## src/rtl/pc_pkg.sv

```systemverilog
// Shared types and defaults for the program counter and its return-address stack.
package pc_pkg;

    localparam int unsigned ADDR_W              = 16;
    localparam int unsigned DEPTH_W             = 4;
    localparam int unsigned DEFAULT_STACK_DEPTH = 4;

    typedef logic [ADDR_W-1:0]  addr_t;
    typedef logic [DEPTH_W-1:0] depth_t;

    localparam addr_t DEFAULT_RESET_VECTOR = 16'h0000;

    // The single action the PC performs in a given cycle, already prioritised.
    typedef enum logic [2:0] {
        ACT_HOLD,
        ACT_INC,
        ACT_SET,
        ACT_RETURN,
        ACT_INTERRUPT,
        ACT_LOCKED
    } pc_action_e;

endpackage

```

## src/rtl/program_counter_if.sv

```systemverilog
// Control and status bundle between the instruction sequencer (master) and the PC (slave).
interface program_counter_if
    import pc_pkg::*;
();

    addr_t  i_data_bus;
    addr_t  i_interrupt_address;
    logic   i_set_enable;
    logic   i_address_enable;
    logic   i_interrupt_enable;
    logic   i_lock;
    logic   i_increment;
    logic   i_return;

    addr_t  o_address_bus;
    addr_t  o_pc;
    logic   o_in_interrupt;
    logic   o_int_pending;
    depth_t o_stack_depth;
    logic   o_stack_overflow;
    logic   o_stack_underflow;

    modport master (
        output i_data_bus, i_interrupt_address, i_set_enable, i_address_enable,
               i_interrupt_enable, i_lock, i_increment, i_return,
        input  o_address_bus, o_pc, o_in_interrupt, o_int_pending, o_stack_depth,
               o_stack_overflow, o_stack_underflow
    );

    modport slave (
        input  i_data_bus, i_interrupt_address, i_set_enable, i_address_enable,
               i_interrupt_enable, i_lock, i_increment, i_return,
        output o_address_bus, o_pc, o_in_interrupt, o_int_pending, o_stack_depth,
               o_stack_overflow, o_stack_underflow
    );

endinterface

```

## src/rtl/return_stack.sv

```systemverilog
// Return-address LIFO: plain push/pop storage, the caller decides when each may happen.
module return_stack
    import pc_pkg::*;
#(
    parameter int unsigned DEPTH = DEFAULT_STACK_DEPTH
) (
    input  logic   clk,
    input  logic   n_rst,
    input  logic   push,
    input  logic   pop,
    input  addr_t  push_data,
    output addr_t  top,
    output depth_t depth,
    output logic   full,
    output logic   empty
);

    addr_t  mem [DEPTH];
    depth_t count_q;

    assign depth = count_q;
    assign full  = (count_q == depth_t'(DEPTH));
    assign empty = (count_q == '0);

    always_comb begin
        top = '0;
        for (int i = 0; i < DEPTH; i++) begin
            if (count_q == depth_t'(i + 1)) top = mem[i];
        end
    end

    // NOTE: the storage array is reset here because cleared contents are observable
    // behaviour; sequential state is always written with <= so every flop samples
    // its pre-edge value.
    always_ff @(posedge clk or negedge n_rst) begin
        if (!n_rst) begin
            for (int i = 0; i < DEPTH; i++) mem[i] <= '0;
            count_q <= '0;
        end else if (push && !full) begin
            for (int i = 0; i < DEPTH; i++) begin
                if (count_q == depth_t'(i)) mem[i] <= push_data;
            end
            count_q <= count_q + depth_t'(1);
        end else if (pop && !empty) begin
            count_q <= count_q - depth_t'(1);
        end
    end

endmodule

```

## src/rtl/program_counter.sv

```systemverilog
// Program counter with lock, latched interrupt entry and a return-address stack.
module program_counter
    import pc_pkg::*;
#(
    parameter int unsigned STACK_DEPTH  = DEFAULT_STACK_DEPTH,
    parameter addr_t       RESET_VECTOR = DEFAULT_RESET_VECTOR
) (
    input logic              clk,
    input logic              n_rst,
    program_counter_if.slave bus
);

    addr_t      pc_q;
    addr_t      pend_vec_q;
    addr_t      stack_top;
    addr_t      entry_vec;
    logic       pend_q;
    logic       ovf_q;
    logic       unf_q;
    logic       push;
    logic       pop;
    logic       stack_full;
    logic       stack_empty;
    depth_t     depth;
    pc_action_e action;

    // NOTE: the decode gets its default before any branch so no path infers a latch.
    always_comb begin
        action = ACT_HOLD;
        if (bus.i_lock)                              action = ACT_LOCKED;
        else if (pend_q || bus.i_interrupt_enable)   action = ACT_INTERRUPT;
        else if (bus.i_return)                       action = ACT_RETURN;
        else if (bus.i_set_enable)                   action = ACT_SET;
        else if (bus.i_increment)                    action = ACT_INC;
    end

    // A latched request is older than a live one, so it is always served first.
    assign entry_vec = pend_q ? pend_vec_q : bus.i_interrupt_address;
    assign push      = (action == ACT_INTERRUPT) && !stack_full;
    assign pop       = (action == ACT_RETURN) && !stack_empty;

    return_stack #(
        .DEPTH (STACK_DEPTH)
    ) u_stack (
        .clk       (clk),
        .n_rst     (n_rst),
        .push      (push),
        .pop       (pop),
        .push_data (pc_q),
        .top       (stack_top),
        .depth     (depth),
        .full      (stack_full),
        .empty     (stack_empty)
    );

    always_ff @(posedge clk or negedge n_rst) begin
        if (!n_rst) begin
            pc_q       <= RESET_VECTOR;
            pend_q     <= 1'b0;
            pend_vec_q <= '0;
            ovf_q      <= 1'b0;
            unf_q      <= 1'b0;
        end else begin
            unique case (action)
                ACT_LOCKED: begin
                    if (bus.i_interrupt_enable) begin
                        pend_q     <= 1'b1;
                        pend_vec_q <= bus.i_interrupt_address;
                    end
                end
                ACT_INTERRUPT: begin
                    if (stack_full) ovf_q <= 1'b1;
                    else            pc_q  <= entry_vec;
                    // A live request arriving with a pending one becomes the next pending.
                    pend_q <= pend_q && bus.i_interrupt_enable;
                    if (bus.i_interrupt_enable) pend_vec_q <= bus.i_interrupt_address;
                end
                ACT_RETURN: begin
                    if (stack_empty) unf_q <= 1'b1;
                    else             pc_q  <= stack_top;
                end
                ACT_SET:  pc_q <= bus.i_data_bus;
                ACT_INC:  pc_q <= pc_q + addr_t'(1);
                default:  ;
            endcase
        end
    end

    assign bus.o_address_bus     = (n_rst && bus.i_address_enable) ? pc_q : '0;
    assign bus.o_pc              = pc_q;
    assign bus.o_in_interrupt    = (depth != '0);
    assign bus.o_int_pending     = pend_q;
    assign bus.o_stack_depth     = depth;
    assign bus.o_stack_overflow  = ovf_q;
    assign bus.o_stack_underflow = unf_q;

endmodule

```

## src/flat_wrapper.sv

```systemverilog
// flat-port wrapper written by rule: the top's interface ports become plain ports
module program_counter_flat import pc_pkg::*;
#(
    parameter int unsigned STACK_DEPTH  = DEFAULT_STACK_DEPTH,
    parameter addr_t       RESET_VECTOR = DEFAULT_RESET_VECTOR
)
  (clk, n_rst, bus_i_data_bus, bus_i_interrupt_address, bus_i_set_enable, bus_i_address_enable, bus_i_interrupt_enable, bus_i_lock, bus_i_increment, bus_i_return, bus_o_address_bus, bus_o_pc, bus_o_in_interrupt, bus_o_int_pending, bus_o_stack_depth, bus_o_stack_overflow, bus_o_stack_underflow);
  program_counter_if bus_i ();
  input logic clk;
  input logic n_rst;
  input wire logic [$bits(bus_i.i_data_bus)-1:0] bus_i_data_bus;
  input wire logic [$bits(bus_i.i_interrupt_address)-1:0] bus_i_interrupt_address;
  input wire logic [$bits(bus_i.i_set_enable)-1:0] bus_i_set_enable;
  input wire logic [$bits(bus_i.i_address_enable)-1:0] bus_i_address_enable;
  input wire logic [$bits(bus_i.i_interrupt_enable)-1:0] bus_i_interrupt_enable;
  input wire logic [$bits(bus_i.i_lock)-1:0] bus_i_lock;
  input wire logic [$bits(bus_i.i_increment)-1:0] bus_i_increment;
  input wire logic [$bits(bus_i.i_return)-1:0] bus_i_return;
  output wire logic [$bits(bus_i.o_address_bus)-1:0] bus_o_address_bus;
  output wire logic [$bits(bus_i.o_pc)-1:0] bus_o_pc;
  output wire logic [$bits(bus_i.o_in_interrupt)-1:0] bus_o_in_interrupt;
  output wire logic [$bits(bus_i.o_int_pending)-1:0] bus_o_int_pending;
  output wire logic [$bits(bus_i.o_stack_depth)-1:0] bus_o_stack_depth;
  output wire logic [$bits(bus_i.o_stack_overflow)-1:0] bus_o_stack_overflow;
  output wire logic [$bits(bus_i.o_stack_underflow)-1:0] bus_o_stack_underflow;
  assign bus_i.i_data_bus = bus_i_data_bus;
  assign bus_i.i_interrupt_address = bus_i_interrupt_address;
  assign bus_i.i_set_enable = bus_i_set_enable;
  assign bus_i.i_address_enable = bus_i_address_enable;
  assign bus_i.i_interrupt_enable = bus_i_interrupt_enable;
  assign bus_i.i_lock = bus_i_lock;
  assign bus_i.i_increment = bus_i_increment;
  assign bus_i.i_return = bus_i_return;
  assign bus_o_address_bus = bus_i.o_address_bus;
  assign bus_o_pc = bus_i.o_pc;
  assign bus_o_in_interrupt = bus_i.o_in_interrupt;
  assign bus_o_int_pending = bus_i.o_int_pending;
  assign bus_o_stack_depth = bus_i.o_stack_depth;
  assign bus_o_stack_overflow = bus_i.o_stack_overflow;
  assign bus_o_stack_underflow = bus_i.o_stack_underflow;
  program_counter #(.STACK_DEPTH(STACK_DEPTH), .RESET_VECTOR(RESET_VECTOR)) u_core (.clk(clk), .n_rst(n_rst), .bus(bus_i));
endmodule
```

## config.mk

```make
export PLATFORM = ihp-sg13g2
export DESIGN_NAME = program_counter_flat
export DESIGN_NICKNAME = d
export VERILOG_FILES = /design/src/rtl/pc_pkg.sv /design/src/rtl/program_counter_if.sv /design/src/rtl/return_stack.sv /design/src/rtl/program_counter.sv /design/src/flat_wrapper.sv
export SDC_FILE = /design/constraint.sdc
export NUM_CORES = 1
export LEC_CHECK = 0
export BUFFER_PORTS_ARGS = -buffer_cell sg13g2_buf_2
export CORE_MARGIN = 20
export CORE_UTILIZATION = 35
export CTS_BUF_LIST = sg13g2_buf_8 sg13g2_buf_16
export CTS_CLUSTER_SIZE = 6
export DETAILED_ROUTE_END_ITERATION = 6
export HOLD_SLACK_MARGIN = 0.05
export REMOVE_ABC_BUFFERS = 1
export SLEW_MARGIN = 20
export SYNTH_ARGS = -nofsm -noshare
export SYNTH_HDL_FRONTEND = slang
export SYNTH_SLANG_ARGS = --single-unit
```

## constraint.sdc

```tcl
create_clock -name clk -period 1.6 [get_ports clk]
set_input_delay 0.16 -clock clk [delete_from_list [all_inputs] [get_ports clk]]
set_output_delay 0.16 -clock clk [all_outputs]
set_load 0.01 [all_outputs]
```

==> results.json <==
{
  "rsz0062_at_grt": "no",
  "clk_latency_ps": 300,
  "final_cells": 683,
  "outcome": "complete, but fails checks",
  "arrival_ps": 1700,
  "track_usage": 0.06646,
  "wl_metal4_microns": 886,
  "numPortBuffers": 79,
  "dr_wl_metal3_mm": 10.45,
  "cp_max_fo": 8,
  "path_clk_slew_ps": 30,
  "synth_area_sq_mm": 0.01019,
  "hold_class": "input port to flop",
  "worst_pin_slew_ps": 372.7,
  "violations": "max-fanout violations",
  "post-route-period-util": 0.9476,
  "drt-initial-drc-count": 279,
  "drive_gt1_frac": 0.1654,
  "row_count": 44,
  "grt_first_pass_wirelength_mm": 33.38,
  "routed_wl_mm": 21.93,
  "ant_nets": 0,
  "clock-sinks": 103,
  "core_sq_mm": 0.02834,
  "htreeDepth": 4,
  "die_y_microns": 210.6,
  "grt_max_degree": 17,
  "fmax_mhz": 659.6,
  "setup_slack_ps": 83.84,
  "wl_metal2_mm": 10.60,
  "postLayoutCoreUtil": 0.4157,
  "synthToLayoutAreaGrowth_pct": 15.65,
  "io_pins": 80,
  "tapCellCount": 0,
  "grt_overflow": 0,
  "crit_family": "buffers and inverters",
  "drv_fanout": 1,
  "cts_buffers": 17,
  "clock_skew_ps": 8.094,
  "wl_per_cell_microns": 32.11,
  "fin_nets": 716,
  "die_x_microns": 210.6,
  "crit_type": "flop to flop",
  "grt_pass1_vias": 4665,
  "cp-startpoint": "u_core.u_stack.depth[2]$_DFFE_PN0P_",
  "place_congestion": 0.5484,
  "p_leak_nw": 1115,
  "vias_per_cell": 6.514,
  "crit-reg2reg-launch": "u_core.u_stack.depth[2]$_DFFE_PN0P_",
  "ys_warn_count": 1,
  "avgSynthCellArea_sq_um": 18.76,
  "ys_seq_elements": 103,
  "critPathCaptureType": "flop",
  "start_util": 0.3595,
  "maxSlewViolCount": 0,
  "cts-root-buf": "buf_8",
  "drc": 0,
  "maxSlewHeadroom": 0.8514,
  "num_vias": 4449,
  "regToRegSetupSlack_ps": 80,
  "final-setup-viol-count": 0,
  "hold_depth": 2,
  "yosysSeqAreaShare": 0.4953,
  "dieArea_sq_mm": 0.04436,
  "antenna_cells": 0,
  "path_cells": "buf_1 -> nor2_1 -> nand2_1 -> nor2_1 -> buf_1 -> mux2_1",
  "worstPathRequired_ps": 1780,
  "path_buf_inv": 2,
  "synthCells": 543,
  "min_from": "bus_i_interrupt_address[8]",
  "slowest_delay_ps": 310,
  "start_kind": "flop",
  "power_density_mw_per_mm2": 858.6,
  "cts_tree": "done",
  "hold_viol": 0,
  "hold_end": "u_core.pend_vec_q[8]$_DFFE_PN0P_",
  "antenna_found_initial": 0,
  "final_area_sq_mm": 0.01178,
  "r2r_cells": 6,
  "dp_hpwl_mm": 17.45,
  "ys_types": 31,
  "pre_cts_ws_ps": 39.03,
  "vdd_drop_max_v": 0.01154,
  "placed_cells": 642,
  "first_pass_iters": 4,
  "r2r_end": "u_core.u_stack.mem[59]$_DFFE_PN0P_",
  "clockBufferDepth": 2,
  "place_area_sq_mm": 0.01074,
  "fin_crit_ps": 1516,
  "critPathSlowestCell": "buf_1",
  "drv_cap": 0
}
final cells by class:
type / instances / area [sq um]
Timing Repair Buffer: 176 / 1588
Multi-Input combinational cell: 371 / 4313
Clock buffer: 17 / 749.3
Fill cell: 1710 / 16560
Inverter: 7 / 38.10
Sequential cell: 103 / 5046
Clock inverter: 9 / 48.99
metrics by stage:
stage	setup TNS [ps]	total power, mW	hold slack [ps]
floorplan	-17750	6.738	257.0
global placement	0	7.756	271.4
detailed placement	0	7.844	281.3
CTS	0	10.16	51.43
global route	0	10.56	55.32
finish	0	10.12	65.49
cells in the mapped netlist, drive strengths merged:
master,instances,area share
and4,3,0.0045
dfrbpq,103,0.50
nor2,24,0.017
and2,25,0.022
buf,62,0.078
nor3,8,0.0078
nor4,1,0.0011
a21oi,28,0.025
nand2b,16,0.014
o21ai,61,0.054
nand3,19,0.017
nand3b,3,0.0037
nand2,29,0.021
mux2,99,0.18
or2,3,0.0027
nor2b,8,0.0071
nand4,2,0.0021
a221oi,1,0.0014
or3,1,0.0012
a22oi,32,0.034
inv,7,0.0037
and3,5,0.0062
a21o,3,0.0037
metal layers:
layer   GRT usage  share of wire
Metal2     0.1575           0.48
Metal3     0.1130           0.48
Metal4          0          0.040
Metal5          0              0
kinds of logic after synthesis:
| family | Yosys count | share of synthesized area |
|---|---|---|
| buffers and inverters | 69 | 0.08140 |
| multiplexers | 99 | 0.1763 |
| flip-flops | 103 | 0.4953 |
| AND/OR/NAND/NOR | 147 | 0.1284 |
| AO/OA/AOI/OAI | 125 | 0.1185 |
flip-flops by register name, summed over array words and instances (netlist names):
signal and count:
u_core.u_stack.depth 4, u_core.u_stack.mem 64, u_core.pend_vec_q 16, u_core.bus.o_int_pending 1, u_core.bus.o_stack_underflow 1, u_core.bus.o_stack_overflow 1
u_core.bus.o_pc 16
where the power goes:
part	internal [mW]	switching (mW)	total (mW)
Clock	1.51	0.767	2.28
Sequential	4.83	0.450	5.28
Combinational	1.25	1.30	2.55
cells in the final DEF, fill, tap and decap left out, types with 3 or more instances in the layout:
master,n
nand3_1,19
a21o_1,3
nor2b_1,8
nor3_1,7
o21ai_1,61
nor2_1,23
and3_1,5
buf_2,89
inv_1,16
mux2_1,99
nand3b_1,3
a22oi_1,32
and2_1,25
dfrbpq_1,103
nand2_1,28
buf_4,3
or2_1,3
nand2b_1,16
buf_1,70
buf_16,16
dlygate4sd3_1,14
a21oi_1,28
how the worst max path moves through the flow:
| stage | to | slack (ps) | cells after the start |
|---|---|---|---|
| floorplan | u_core.bus.o_pc[12]$_DFFE_PN0P_ | -700 | 6 |
| global placement | u_core.u_stack.mem[34]$_DFFE_PN0P_ | 60 | 6 |
| detailed placement | u_core.u_stack.mem[35]$_DFFE_PN0P_ | 40 | 6 |
| CTS | u_core.u_stack.mem[34]$_DFFE_PN0P_ | 50 | 5 |
| global route | u_core.u_stack.mem[59]$_DFFE_PN0P_ | 20 | 6 |
| finish | u_core.u_stack.mem[59]$_DFFE_PN0P_ | 80 | 6 |
what timing repair did:
action	4_1_cts	5_1_grt
hold buffers	11	3
setup buffers	0	1
resized for setup	0	0
setup endpoints to repair	0	12
hold endpoints to repair	11	3
Note: power is estimated with default switching activity, not from simulation.
